$ cat src/rtl/fan_ctrl_pkg.sv
// Shared types and default constants for the refrigeration fan speed controller.
package fan_ctrl_pkg;

    localparam int unsigned TEMP_W = 8;
    localparam int unsigned LVL_W  = 2;

    typedef logic [LVL_W-1:0] lvl_t;

    localparam lvl_t LVL_MIN = 2'd0;
    localparam lvl_t LVL_MAX = 2'd3;

    typedef enum logic {
        ST_HOLD = 1'b0,
        ST_RAMP = 1'b1
    } state_t;

    localparam int unsigned T1_DEF             = 20;
    localparam int unsigned T2_DEF             = 26;
    localparam int unsigned T3_DEF             = 32;
    localparam int unsigned HYST_DEF           = 2;
    localparam int unsigned STEP_CYCLES_DEF    = 50_000_000;
    localparam int unsigned TIMEOUT_CYCLES_DEF = 150_000_000;
    localparam int unsigned T_ALARM_DEF        = 40;

endpackage

$ cat src/rtl/fan_speed_ctrl_if.sv
// Sensor-in / speed-out signal bundle of the fan speed controller.
interface fan_speed_ctrl_if;
    import fan_ctrl_pkg::*;

    logic [TEMP_W-1:0] temp;
    logic              temp_valid;
    lvl_t              giro;
    lvl_t              target_lvl;
    logic              step_pulse;
    logic              sensor_fault;
    logic              alarm;

    modport master (
        output temp, temp_valid,
        input  giro, target_lvl, step_pulse, sensor_fault, alarm
    );

    modport slave (
        input  temp, temp_valid,
        output giro, target_lvl, step_pulse, sensor_fault, alarm
    );

endinterface

$ cat src/rtl/fan_level_map.sv
// Temperature to speed level mapping with downward hysteresis; purely combinational.
module fan_level_map
    import fan_ctrl_pkg::*;
#(
    parameter int unsigned T1   = T1_DEF,
    parameter int unsigned T2   = T2_DEF,
    parameter int unsigned T3   = T3_DEF,
    parameter int unsigned HYST = HYST_DEF
) (
    input  logic [TEMP_W-1:0] temp,
    input  lvl_t              cur_lvl,
    output lvl_t              next_lvl_c
);

    // One extra bit so temp + HYST cannot wrap before saturation.
    localparam logic [8:0] T1_W   = 9'(T1);
    localparam logic [8:0] T2_W   = 9'(T2);
    localparam logic [8:0] T3_W   = 9'(T3);
    localparam logic [8:0] HYST_W = 9'(HYST);

    function automatic lvl_t lvl_of(input logic [8:0] t);
        lvl_t n;
        n = LVL_MIN;
        if (t >= T1_W) n = n + 2'd1;
        if (t >= T2_W) n = n + 2'd1;
        if (t >= T3_W) n = n + 2'd1;
        return n;
    endfunction

    logic [8:0] temp_w;
    logic [8:0] temp_up;
    logic [8:0] thr;
    logic [8:0] thr_low;
    lvl_t       lvl_now;

    always_comb begin
        temp_w  = {1'b0, temp};
        temp_up = temp_w + HYST_W;
        if (temp_up > 9'd255) temp_up = 9'd255;
        lvl_now = lvl_of(temp_w);

        case (cur_lvl)
            2'd1:    thr = T1_W;
            2'd2:    thr = T2_W;
            default: thr = T3_W;
        endcase
        thr_low = (thr > HYST_W) ? (thr - HYST_W) : 9'd0;

        next_lvl_c = cur_lvl;
        if (lvl_now > cur_lvl)
            next_lvl_c = lvl_now;
        else if ((cur_lvl != LVL_MIN) && (temp_w < thr_low))
            next_lvl_c = lvl_of(temp_up);
    end

endmodule

$ cat src/rtl/fan_speed_ctrl.sv
// Fan speed selector: hysteresis target, dwell-paced giro ramp, sensor watchdog.
// Optional over-temperature alarm latch enabled by OVERTEMP_ALARM_EN.
module fan_speed_ctrl
    import fan_ctrl_pkg::*;
#(
    parameter int unsigned T1             = T1_DEF,
    parameter int unsigned T2             = T2_DEF,
    parameter int unsigned T3             = T3_DEF,
    parameter int unsigned HYST           = HYST_DEF,
    parameter int unsigned STEP_CYCLES    = STEP_CYCLES_DEF,
    parameter int unsigned TIMEOUT_CYCLES = TIMEOUT_CYCLES_DEF
`ifdef OVERTEMP_ALARM_EN
    ,
    parameter int unsigned T_ALARM        = T_ALARM_DEF
`endif
) (
    input logic             clk,
    input logic             reset,
    fan_speed_ctrl_if.slave bus
);

    localparam int unsigned DW = $clog2(STEP_CYCLES);
    localparam int unsigned WW = $clog2(TIMEOUT_CYCLES + 1);
    localparam logic [DW-1:0] DWELL_LAST = DW'(STEP_CYCLES - 1);
    localparam logic [WW-1:0] WD_MAX     = WW'(TIMEOUT_CYCLES);

    state_t        state, state_d;
    logic [DW-1:0] dwell, dwell_d;
    logic [WW-1:0] wd, wd_d;
    lvl_t          giro, giro_d;
    lvl_t          target_lvl, target_d;
    lvl_t          map_lvl;
    logic          step_pulse, step_d;
    logic          sensor_fault, fault_d;
    logic          alarm_d;

    fan_level_map #(
        .T1   (T1),
        .T2   (T2),
        .T3   (T3),
        .HYST (HYST)
    ) u_level_map (
        .temp       (bus.temp),
        .cur_lvl    (target_lvl),
        .next_lvl_c (map_lvl)
    );

`ifdef OVERTEMP_ALARM_EN
    localparam logic [8:0] TA_W   = 9'(T_ALARM);
    localparam logic [8:0] TA_LOW = (T_ALARM > HYST) ? 9'(T_ALARM - HYST) : 9'd0;

    logic alarm;

    always_comb begin
        alarm_d = alarm;
        if (bus.temp_valid) begin
            if ({1'b0, bus.temp} >= TA_W)
                alarm_d = 1'b1;
            else if ({1'b0, bus.temp} < TA_LOW)
                alarm_d = 1'b0;
        end
    end

    always_ff @(posedge clk or posedge reset) begin
        if (reset) alarm <= 1'b0;
        else       alarm <= alarm_d;
    end

    assign bus.alarm = alarm;
`else
    assign alarm_d   = 1'b0;
    assign bus.alarm = 1'b0;
`endif

    // Watchdog and target: a valid sample always beats a coincident timeout.
    always_comb begin
        wd_d     = wd;
        fault_d  = sensor_fault;
        target_d = target_lvl;
        if (bus.temp_valid) begin
            wd_d     = '0;
            fault_d  = 1'b0;
            target_d = alarm_d ? LVL_MAX : map_lvl;
        end else if (wd != WD_MAX) begin
            wd_d = wd + WW'(1);
            if (wd_d == WD_MAX) begin
                fault_d  = 1'b1;
                target_d = LVL_MAX;
            end
        end
    end

    // Ramp FSM decides on the target value being loaded this cycle.
    always_comb begin
        state_d = state;
        dwell_d = dwell;
        giro_d  = giro;
        step_d  = 1'b0;
        case (state)
            ST_HOLD: begin
                dwell_d = '0;
                if (target_d != giro) state_d = ST_RAMP;
            end
            ST_RAMP: begin
                if (target_d == giro) begin
                    state_d = ST_HOLD;
                    dwell_d = '0;
                end else if (dwell == DWELL_LAST) begin
                    dwell_d = '0;
                    step_d  = 1'b1;
                    giro_d  = (target_d > giro) ? (giro + 2'd1) : (giro - 2'd1);
                    if (giro_d == target_d) state_d = ST_HOLD;
                end else begin
                    dwell_d = dwell + DW'(1);
                end
            end
            default: state_d = ST_HOLD;
        endcase
    end

    always_ff @(posedge clk or posedge reset) begin
        if (reset) begin
            state        <= ST_HOLD;
            dwell        <= '0;
            wd           <= '0;
            giro         <= LVL_MIN;
            target_lvl   <= LVL_MIN;
            step_pulse   <= 1'b0;
            sensor_fault <= 1'b0;
        end else begin
            state        <= state_d;
            dwell        <= dwell_d;
            wd           <= wd_d;
            giro         <= giro_d;
            target_lvl   <= target_d;
            step_pulse   <= step_d;
            sensor_fault <= fault_d;
        end
    end

    assign bus.giro         = giro;
    assign bus.target_lvl   = target_lvl;
    assign bus.step_pulse   = step_pulse;
    assign bus.sensor_fault = sensor_fault;

endmodule

$ cat src/flat_wrapper.sv
// flat-port wrapper written by rule: the top's interface ports become plain ports
module fan_speed_ctrl_flat import fan_ctrl_pkg::*;
#(
    parameter int unsigned T1             = T1_DEF,
    parameter int unsigned T2             = T2_DEF,
    parameter int unsigned T3             = T3_DEF,
    parameter int unsigned HYST           = HYST_DEF,
    parameter int unsigned STEP_CYCLES    = STEP_CYCLES_DEF,
    parameter int unsigned TIMEOUT_CYCLES = TIMEOUT_CYCLES_DEF

)
  (clk, reset, bus_temp, bus_temp_valid, bus_giro, bus_target_lvl, bus_step_pulse, bus_sensor_fault, bus_alarm);
  fan_speed_ctrl_if bus_i ();
  input logic clk;
  input logic reset;
  input wire logic [$bits(bus_i.temp)-1:0] bus_temp;
  input wire logic [$bits(bus_i.temp_valid)-1:0] bus_temp_valid;
  output wire logic [$bits(bus_i.giro)-1:0] bus_giro;
  output wire logic [$bits(bus_i.target_lvl)-1:0] bus_target_lvl;
  output wire logic [$bits(bus_i.step_pulse)-1:0] bus_step_pulse;
  output wire logic [$bits(bus_i.sensor_fault)-1:0] bus_sensor_fault;
  output wire logic [$bits(bus_i.alarm)-1:0] bus_alarm;
  assign bus_i.temp = bus_temp;
  assign bus_i.temp_valid = bus_temp_valid;
  assign bus_giro = bus_i.giro;
  assign bus_target_lvl = bus_i.target_lvl;
  assign bus_step_pulse = bus_i.step_pulse;
  assign bus_sensor_fault = bus_i.sensor_fault;
  assign bus_alarm = bus_i.alarm;
  fan_speed_ctrl #(.T1(T1), .T2(T2), .T3(T3), .HYST(HYST), .STEP_CYCLES(STEP_CYCLES), .TIMEOUT_CYCLES(TIMEOUT_CYCLES)) u_core (.clk(clk), .reset(reset), .bus(bus_i));
endmodule
$ cat config.mk
export PLATFORM = ihp-sg13g2
export DESIGN_NAME = fan_speed_ctrl_flat
export DESIGN_NICKNAME = d
export VERILOG_FILES = /design/src/rtl/fan_ctrl_pkg.sv /design/src/rtl/fan_speed_ctrl_if.sv /design/src/rtl/fan_level_map.sv /design/src/rtl/fan_speed_ctrl.sv /design/src/flat_wrapper.sv
export SDC_FILE = /design/constraint.sdc
export NUM_CORES = 1
export LEC_CHECK = 0
export ABC_CLOCK_PERIOD_IN_PS = 3400
export BUFFER_PORTS_ARGS = -buffer_cell sg13g2_buf_4
export CAP_MARGIN = 10
export CORE_ASPECT_RATIO = 1.5
export CORE_MARGIN = 20
export CORE_UTILIZATION = 30
export DETAILED_ROUTE_END_ITERATION = 6
export PLACE_DENSITY_LB_ADDON = 0.25
export SYNTH_ARGS = -nofsm -noshare
export SYNTH_HDL_FRONTEND = slang
export SYNTH_SLANG_ARGS = --single-unit
$ cat constraint.sdc
create_clock -name clk -period 3.4 [get_ports clk]
set_input_delay 0.68 -clock clk [delete_from_list [all_inputs] [get_ports clk]]
set_output_delay 0.68 -clock clk [all_outputs]
set_load 0.005 [all_outputs]
==> results of run 1 <==
[worst min-delay path, cell delays in order, from the launching register on]
cell and delay [ns]:
dfrbpq_1 0.18, a21oi_1 0.05, nor2_1 0.03
[synthesized netlist by cell type]
cell	instances
dfrbpq_1	61
nor3_1	33
nor2_1	32
xor2_1	31
nand2_1	24
nand3_1	23
xnor2_1	20
nand4_1	15
inv_1	14
nor4_1	10
o21ai_1	10
a21oi_1	8
and2_1	7
and4_1	7
buf_1	6
and3_1	5
a21o_1	4
buf_2	3
nand3b_1	3
buf_8	2
nand2b_1	2
nor2b_1	2
or3_1	2
a21oi_2	1
a22oi_1	1
buf_4	1
mux2_1	1
nand2_2	1
nor3_2	1
nor4_2	1
or2_1	1
tielo	1
[worst paths after layout]
path	end	slack, ns	cells past startpoint
setup / recovery	u_core.dwell[19]$_DFF_PP0_	1.13	9
hold / removal	u_core.bus.sensor_fault$_DFFE_PP0P_	0.29	2
setup reg to reg	u_core.dwell[19]$_DFF_PP0_	1.13	9
hold reg to reg	u_core.bus.sensor_fault$_DFFE_PP0P_	0.29	2
max in group asynchronous	u_core.wd[8]$_DFFE_PP0P_	1.96	5
min in group asynchronous	u_core.dwell[18]$_DFF_PP0_	0.63	2
[area by class of cell]
type / instances / share of cell area
Clock buffer: 17 / 0.1110
Clock inverter: 3 / 0.002419
Inverter: 14 / 0.01129
Multi-Input combinational cell: 245 / 0.3809
Sequential cell: 61 / 0.4427
Tie cell: 1 / 0.001075
Timing Repair Buffer: 32 / 0.05054
[power groups by stage]
stage | registers (W) | clock network (W) | logic, W
2_1_floorplan | 0.00105 | 0 | 0.0000580
3_3_place_gp | 0.00106 | 0 | 0.0000773
3_5_place_dp | 0.00106 | 0 | 0.0000794
4_1_cts | 0.00105 | 0.000979 | 0.0000803
5_1_grt | 0.00105 | 0.00101 | 0.0000886
6_report | 0.00105 | 0.000966 | 0.0000786
[per-stage QoR]
| step | cell area, sq um | hold slack (ns) | power [W] | util |
|---|---|---|---|---|
| CTS | 6750 | 0.2947 | 0.002107 | 0.3598 |
| floorplan | 5775 | 0.2693 | 0.001109 | - |
| detailed placement | 5984 | 0.2862 | 0.001135 | 0.3190 |
| finish | 6750 | 0.2883 | 0.002093 | 0.3598 |
| global placement | 5984 | 0.3000 | 0.001132 | 0.3190 |
| global route | 6750 | 0.3184 | 0.002153 | 0.3598 |
[flip-flops by register name (all words and copies together) (netlist names)]
register	cells
u_core.dwell	26
u_core.wd	28
u_core.bus.target_lvl	2
u_core.bus.sensor_fault	1
u_core.state	1
u_core.bus.step_pulse	1
u_core.bus.giro	2
[cell families after synthesis]
family / synth area share
compound gates: 0.04146
xor+xnor: 0.1282
buf+inv: 0.03613
flops: 0.5174
mux: 0.003142
other cells: 0.001257
simple gates: 0.2724
[per-layer routing]
| metal | vias up | GRT usage | wire, um |
|---|---|---|---|
| Metal5 | - | 0 | 0 |
| Metal3 | 24 | 0.05551 | 3469 |
| Metal2 | 1116 | 0.1179 | 5768 |
| Metal1 | 1286 | - | - |
| Metal4 | 0 | 0 | 85 |
[layout by cell type, fill, tap and decap left out, types with 8 or more instances in the layout]
cell and n:
inv_1 17, xnor2_1 20, buf_4 15, nand3_1 23, nand2_1 24, o21ai_1 10
dfrbpq_1 61, xor2_1 31, nor3_1 33, buf_16 16, a21oi_1 8, buf_1 17
nor2_1 32, nand4_1 15, nor4_1 10
==> results.py, run 1 <==
metrics = {
    "run_status": {
        "violations": "max-fanout violations",
        "status": "complete, but fails checks",
    },
    "timing": {
        "drv_fanout": 1,
        "period_needed_ns": 2.272,
        "timing.fmax_ghz": 0.4401,
        "skew_ns": 0.01623,
        "finalSetupTns_ns": 0,
        "grt_setup_unrepaired": "false",
        "worstMarginPinSlew_ns": 0.4253,
        "min_period_over_period": 0.6684,
        "hold_viol_final": 0,
        "setup_slack_ns": 1.128,
        "setup_viol": 0,
        "maxSlewViolCount": 0,
        "relSlewSlack": 0.8304,
    },
    "placement": {
        "portBuffers": 15,
        "detailed_place_hpwl_um": 6986,
        "placed_cells": 353,
        "gp_congestion": 0.4596,
        "dpl_worst_slack_ns": 1.059,
    },
    "clock_network": {
        "clock-sinks": 61,
        "cts_setup_buffers": 0,
        "clk_pin_slew_worst_paths_ns": 0.03,
        "cts_resized": 0,
        "cts_tree": "done",
        "clk_latency_ns": 0.30,
        "cts_buffers": 17,
        "htree_levels": 4,
        "clockBufferDepth": 2,
        "hold_buffers": 0,
        "clockRootBuffer": "buf_8",
    },
    "detailed_routing": {
        "firstDrtPassIters": 4,
        "drt-total-wl_um": 9323,
        "drt-vias-per-instance": 6.504,
        "drt_first_iter_violations": 72,
        "via_count": 2426,
        "drc_errors": 0,
        "postRouteAntennaNets": 0,
        "wl_per_cell_um": 24.99,
    },
    "synthesis": {
        "yosysWarnings": 1,
        "synth_nets": 344,
        "synth-seq-cells": 61,
        "syn-instance-count": 333,
        "synth_largest_area_cell": "dfrbpq_1",
        "yosysUniqueCellTypes": 32,
        "synth.area.top_cells": "dfrbpq_1 52%, xor2_1 7.8%, nor3_1 5.2%",
        "seq_area_frac_synth": 0.5174,
        "syn_area_per_cell_sq_um": 17.34,
        "synth_top_area_frac": 0.5174,
        "syn_area_sq_mm": 0.005775,
    },
    "global_routing": {
        "gr-total-overflow": 0,
        "antenna_found_initial": 0,
        "grt_pass1_wl_um": 15150,
        "grt_pass1_vias": 2454,
        "grt_max_degree": 17,
        "grt.total_usage": 0.04148,
    },
    "layout": {
        "final_cells": 373,
        "multiInputGateArea_sq_mm": 0.002571,
        "seqCellArea_sq_mm": 0.002988,
        "fin_nets": 383,
        "drive_above_1_share": 0.09651,
        "num_antenna_cells": 0,
        "nFillCells": 1179,
        "area_growth_pct": 16.87,
    },
    "pwr": {
        "ir_drop_v": 0.001798,
        "p_per_area_mw_per_mm2": 310.1,
        "power.internal_w": 0.001766,
        "combinationalPowerShare": 0.038,
        "seqPwrFrac": 0.501,
        "p_clk_frac": 0.462,
        "switching_share": 0.1556,
        "netSwitchingPower_w": 0.0003257,
        "p_leak_nw": 791.0,
    },
    "critical_path": {
        "cp-end-kind": "flip-flop",
        "critical_path_class": "reg -> reg",
        "reg2reg_from": "u_core.wd[0]$_DFFE_PP0P_",
        "critical_path.max_stage_delay_ns": 0.34,
        "required_ns": 3.55,
        "path_cells": "and4_1, nand2_2, nor4_1, nand4_1, o21ai_1, xnor2_1, a21oi_2, buf_1, nor3_1",
        "slowest_stage": "o21ai_1",
        "crit_fanout": 8,
        "cp.buffers_inverters": 1,
        "worstSetupStartpointType": "flip-flop",
        "cp.arrival_ns": 2.43,
        "critical_path.top_delay_family": "simple AND/OR/NAND/NOR gates",
        "cp-startpoint": "u_core.wd[0]$_DFFE_PP0P_",
    },
    "floorplanning": {
        "die_w_um": 153.3,
        "start_util": 0.3078,
        "io_pins": 18,
        "die-height_um": 209.9,
        "rows": 44,
        "tapCellCount": 0,
        "coreArea_sq_mm": 0.01876,
        "die-area_sq_mm": 0.03218,
    },
    "hold_path": {
        "hold_path.startpoint": "u_core.bus.sensor_fault$_DFFE_PP0P_",
        "hold_path.class": "reg -> reg",
    },
    "flow_run": {
        "max_cap_violations": 0,
    },
}
Power figures use the tool's default switching activity.
==> run 2, diff against run 1 <==
--- a/config.mk
+++ b/config.mk
@@ -5,7 +5,7 @@
 export SDC_FILE = /design/constraint.sdc
 export NUM_CORES = 1
 export LEC_CHECK = 0
-export ABC_CLOCK_PERIOD_IN_PS = 3400
+export ABC_CLOCK_PERIOD_IN_PS = 2100
 export BUFFER_PORTS_ARGS = -buffer_cell sg13g2_buf_4
 export CAP_MARGIN = 10
 export CORE_ASPECT_RATIO = 1.5
==> constraint.sdc (replaced) <==
create_clock -name clk -period 2.1 [get_ports clk]
set_input_delay 0.42 -clock clk [delete_from_list [all_inputs] [get_ports clk]]
set_output_delay 0.42 -clock clk [all_outputs]
set_load 0.005 [all_outputs]
==> run 2 against run 1 <==
Effect of this change:
- the run still ends with max-fanout violations unresolved
- wire length up 3.9%
- first-iteration DRC count up 39%
- sequential power is 62% higher
- via count rose by 1.6%
- register-to-register slack worse by 0.91 ns
- clock power rose by 63%
- critical path type unchanged
- largest power group unchanged
- highest routed layer unchanged
==> results.py, run 2 (synthesis gave the netlist of run 1 again) <==
metrics = {
    "detailed_routing": {
        "postRouteAntennaNets": 0,
        "drt-vias-per-instance": 6.405,
        "firstDrtPassIters": 4,
        "wl_per_cell_um": 25.16,
        "drt-total-wl_um": 9687,
        "via_count": 2466,
        "drt_first_iter_violations": 100,
        "drc_errors": 0,
    },
    "critical_path": {
        "slowest_stage": "dfrbpq_1",
        "crit_fanout": 8,
        "path_cells": "and4_2, nand2_2, nor4_1, nand4_1, o21ai_1, xnor2_1, a21oi_2, buf_1, nor3_1",
        "required_ns": 2.26,
        "cp-end-kind": "flip-flop",
        "worstSetupStartpointType": "flip-flop",
        "cp.arrival_ns": 2.05,
        "critical_path.max_stage_delay_ns": 0.26,
        "critical_path_class": "reg -> reg",
    },
    "clock_network": {
        "clk_pin_slew_worst_paths_ns": 0.03,
        "htree_levels": 4,
        "clockBufferDepth": 2,
        "hold_buffers": 0,
        "cts_buffers": 17,
        "clock-sinks": 61,
        "cts_tree": "done",
        "clockRootBuffer": "buf_8",
        "clk_latency_ns": 0.29,
    },
    "floorplanning": {
        "die-height_um": 209.9,
        "die-area_sq_mm": 0.03218,
        "die_w_um": 153.3,
        "tapCellCount": 0,
        "rows": 44,
        "io_pins": 18,
        "start_util": 0.3078,
        "coreArea_sq_mm": 0.01876,
    },
    "layout": {
        "num_antenna_cells": 0,
        "final_cell_mix": "61 x dfrbpq_1, 33 x nor3_1, 32 x nor2_1",
        "largest_registers": "u_core.wd: 28 flops, u_core.dwell: 26 flops",
        "area_growth_pct": 18.88,
        "nFillCells": 1193,
        "regMostFlops": "u_core.wd",
        "post-route-util": 0.3660,
        "fin_nets": 395,
        "largest_register_ffs": 28,
        "mostFrequentLayoutCell": "dfrbpq_1",
        "drive_above_1_share": 0.1065,
    },
    "timing": {
        "timing.fmax_ghz": 0.5301,
        "hold_viol_final": 0,
        "grt_setup_unrepaired": "false",
        "skew_ns": 0.004201,
        "relSlewSlack": 0.8296,
        "setup_viol": 0,
        "maxSlewViolCount": 0,
        "drv_fanout": 1,
        "worstMarginPinSlew_ns": 0.4271,
        "period_needed_ns": 1.887,
        "min_period_over_period": 0.8983,
        "finalSetupTns_ns": 0,
    },
    "placement": {
        "portBuffers": 15,
        "detailed_place_hpwl_um": 7282,
        "gp_congestion": 0.4595,
    },
    "global_routing": {
        "grt_max_degree": 17,
        "grt_pass1_wl_um": 15900,
        "grt.total_usage": 0.04354,
        "antenna_found_initial": 0,
        "grt_pass1_vias": 2479,
        "gr-total-overflow": 0,
    },
    "pwr": {
        "ir_drop_v": 0.005826,
        "p_per_area_mw_per_mm2": 495.0,
        "p_leak_nw": 781.2,
    },
    "flow_run": {
        "max_cap_violations": 0,
    },
    "run_status": {
        "status": "complete, but fails checks",
        "violations": "max-fanout violations",
    },
    "hold_path": {
        "hold_path.class": "in -> reg",
    },
}
[run 2: cell count changes in the layout (fill, tap and decap cells not counted)]
cell	change
buf_1	+8
buf_2	+2
and4_1	-1
and4_2	+1
buf_4	+1
buf_8	+1
[run 2: metal layers]
layer / wire length, um / vias up / global-route usage
Metal1: - / 1302 / -
Metal2: 5923 / 1127 / 0.1235
Metal3: 3602 / 37 / 0.05842
Metal5: 0 / - / 0
Metal4: 160 / 0 / 0
[run 2: per-stage QoR]
step	hold WS [ns]	setup slack (ns)	instance area, sq um	instances	power [W]
finish	0.3057	0.2135	6866	385	0.003398
global placement	0.3049	0.1442	6076	363	0.001837
floorplan	0.2693	0.4017	5775	333	0.001795
detailed placement	0.3038	0.1347	6076	363	0.001844
CTS	0.2984	0.1114	6842	383	0.003426
global route	0.2975	0.004266	6866	385	0.003492
[run 2: worst max-delay path: cells and delay by family, from the launching register on]
kind	cells	cell delay, ns
compound gates	2	0.39
flops	1	0.26
buf+inv	1	0.17
simple gates	5	0.81
xor+xnor	1	0.14
[run 2: timing repair]
| item | in CTS | in global routing |
|---|---|---|
| setup buffers | 0 | 2 |
| resized for setup | 0 | 1 |
| hold endpoints to repair | 0 | 0 |
| endpoints found under the setup margin | 0 | 21 |
[run 2: final timing paths]
kind	start	to	slack (ns)	cells after the start
setup / recovery	u_core.wd[0]$_DFFE_PP0P_	u_core.dwell[14]$_DFF_PP0_	0.21	9
hold / removal	bus_temp_valid	u_core.wd[16]$_DFFE_PP0P_	0.31	2
setup reg to reg	u_core.wd[0]$_DFFE_PP0P_	u_core.dwell[14]$_DFF_PP0_	0.21	9
hold reg to reg	u_core.bus.sensor_fault$_DFFE_PP0P_	u_core.bus.sensor_fault$_DFFE_PP0P_	0.31	2
max in group asynchronous	reset	u_core.dwell[6]$_DFF_PP0_	1.12	5
min in group asynchronous	reset	u_core.dwell[23]$_DFF_PP0_	0.41	2
[run 2: report_power, final]
group / total [W] / internal (W) / switching (W)
clock: 0.00157 / 0.00114 / 0.000428
sequential: 0.00170 / 0.00166 / 0.0000420
combinational: 0.000131 / 0.0000645 / 0.0000663
total: 0.00340 / 0.00286 / 0.000536
[run 2: final cells by class]
type,instances,area (sq um),area share
clock buffer,17,749.3,0.1091
clock inverter,3,16.33,0.002378
inverter,14,76.20,0.01110
multi-input combinational,245,2573,0.3747
sequential,61,2988,0.4353
tie,1,7.258,0.001057
timing repair buffer,44,455.4,0.06633
==> run 3, diff against run 2 <==
--- a/config.mk
+++ b/config.mk
@@ -12,7 +12,6 @@
 export CORE_MARGIN = 20
 export CORE_UTILIZATION = 30
 export DETAILED_ROUTE_END_ITERATION = 6
-export PLACE_DENSITY_LB_ADDON = 0.25
 export SYNTH_ARGS = -nofsm -noshare
 export SYNTH_HDL_FRONTEND = slang
 export SYNTH_SLANG_ARGS = --single-unit
==> run 3 against run 2 <==
Effect of this change:
- the flow still finishes with violations (max-fanout violations)
- fmax increased by 0.44%
- die area unchanged
- sequential power about the same
- global-route usage decreased by 0.16 points
- count of clock-buffer cells in the layout unchanged
- critical path type unchanged
- first-iteration DRC count increased by 5.0%
- wire length decreased by 4.3%
- sequential share of layout area increased by 0.12 points
- via count decreased by 1.7%
==> results.py, run 3 (synthesis gave the netlist of run 1 again) <==
metrics = {
    "run_status": {
        "status": "complete, but fails checks",
        "violations": "max-fanout violations",
    },
    "clock_network": {
        "cts_buffers": 17,
        "clockRootBuffer": "buf_8",
        "cts_tree": "done",
        "clockBufferDepth": 2,
        "clock-sinks": 61,
        "clk_pin_slew_worst_paths_ns": 0.03,
        "cts_resized": 0,
        "clk_latency_ns": 0.29,
        "htree_levels": 4,
    },
    "floorplanning": {
        "die-area_sq_mm": 0.03218,
        "rows": 44,
        "coreArea_sq_mm": 0.01876,
        "start_util": 0.3078,
        "die-height_um": 209.9,
        "die_w_um": 153.3,
        "tapCellCount": 0,
        "io_pins": 18,
    },
    "layout": {
        "fin_nets": 394,
        "mostFrequentLayoutCell": "dfrbpq_1",
        "num_antenna_cells": 0,
        "regMostFlops": "u_core.wd",
        "area_growth_pct": 18.57,
        "largest_register_ffs": 28,
        "final_cell_mix": "61 x dfrbpq_1, 33 x nor3_1, 32 x nor2_1",
        "largest_registers": "u_core.wd: 28 flops, u_core.dwell: 26 flops",
        "drive_above_1_share": 0.1042,
    },
    "detailed_routing": {
        "drt-vias-per-instance": 6.310,
        "drc_errors": 0,
        "firstDrtPassIters": 4,
        "drt-total-wl_um": 9266,
        "via_count": 2423,
        "wl_per_cell_um": 24.13,
        "drt_first_iter_violations": 105,
        "postRouteAntennaNets": 0,
    },
    "pwr": {
        "p_leak_nw": 787.3,
        "ir_drop_v": 0.006247,
        "fin_total_pwr_w": 0.003393,
        "p_per_area_mw_per_mm2": 495.6,
    },
    "critical_path": {
        "cp.arrival_ns": 2.05,
        "critical_path.max_stage_delay_ns": 0.26,
        "cp-end-kind": "flip-flop",
        "required_ns": 2.27,
        "crit_fanout": 6,
        "path_cells": "nand3_1, buf_4, nor3_1, buf_1, nand4_1, nor2_1, and4_1, nand3_1, xor2_1, nor2_1",
        "slowest_stage": "nor2_1",
        "critical_path_class": "reg -> reg",
        "worstSetupStartpointType": "flip-flop",
    },
    "timing": {
        "grt_setup_unrepaired": "false",
        "hold_slack_ns": 0.3170,
        "setup_viol": 0,
        "timing.fmax_ghz": 0.5324,
        "drv_fanout": 1,
        "maxSlewViolCount": 0,
        "finalSetupTns_ns": 0,
        "worstMarginPinSlew_ns": 0.4572,
        "skew_ns": 0.005875,
        "period_needed_ns": 1.878,
        "min_period_over_period": 0.8944,
        "hold_viol_final": 0,
        "relSlewSlack": 0.8177,
    },
    "placement": {
        "portBuffers": 15,
        "detailed_place_hpwl_um": 6967,
        "gp_congestion": 0.4790,
    },
    "global_routing": {
        "grt_pass1_vias": 2462,
        "grt.total_usage": 0.04197,
        "antenna_found_initial": 0,
        "grt_pass1_wl_um": 15290,
        "gr-total-overflow": 0,
        "grt_max_degree": 17,
    },
    "hold_path": {
        "hold_path.class": "reg -> reg",
    },
    "flow_run": {
        "max_cap_violations": 0,
    },
}
-- run 3: final timing paths --
path / from / endpoint / slack (ns) / cells after the start
worst max-delay path: u_core.wd[7]$_DFFE_PP0P_ / u_core.wd[27]$_DFFE_PP0P_ / 0.22 / 10
worst min-delay path: u_core.bus.sensor_fault$_DFFE_PP0P_ / u_core.bus.sensor_fault$_DFFE_PP0P_ / 0.32 / 2
worst max register to register: u_core.wd[7]$_DFFE_PP0P_ / u_core.wd[27]$_DFFE_PP0P_ / 0.22 / 10
worst min register to register: u_core.bus.sensor_fault$_DFFE_PP0P_ / u_core.bus.sensor_fault$_DFFE_PP0P_ / 0.32 / 2
max in group asynchronous: reset / u_core.wd[19]$_DFFE_PP0P_ / 1.10 / 4
min in group asynchronous: reset / u_core.dwell[13]$_DFF_PP0_ / 0.51 / 2
-- run 3: worst max-delay path: cells and delay by family, from the launching register on --
family	cells	cell delay, ns
flops	1	0.24
simple gates	7	1.15
buf+inv	2	0.25
xor+xnor	1	0.12
-- run 3: metrics by stage --
step | cells | area [sq um] | setup slack (ns) | utilization
after global placement | 361 | 6053 | 0.2134 | 0.3226
after floorplan | 333 | 5775 | 0.4017 | -
after CTS | 381 | 6819 | 0.1473 | 0.3634
after global routing | 384 | 6848 | 0.04245 | 0.3650
after detailed placement | 361 | 6053 | 0.1795 | 0.3226
final | 384 | 6848 | 0.2218 | 0.3650
-- run 3: what timing repair did --
action                     4_1_cts  5_1_grt
setup buffers                    0        3
hold buffers                     0        0
setup endpoints to repair        0       18
-- run 3: power breakdown --
group	switching [W]	total, W	internal [W]
clock network	0.000419	0.00156	0.00114
registers	0.0000418	0.00170	0.00166
logic	0.0000711	0.000135	0.0000637
total	0.000532	0.00339	0.00286
-- run 3: cell type report --
cell class,count,area (sq um)
fillers,1171,11910
flip-flops and latches,61,2988
multi-input cells,245,2571
clock buffers,17,749.3
repair buffers,43,439.1
inverters,14,76.20
clock inverters,3,16.33
tie cells,1,7.258
-- run 3: layer usage --
metal	GRT usage	vias up	wire length [um]
Metal5	0	-	0
Metal4	0	0	227
Metal3	0.05594	39	3378
Metal2	0.1195	1076	5660
Metal1	-	1308	-
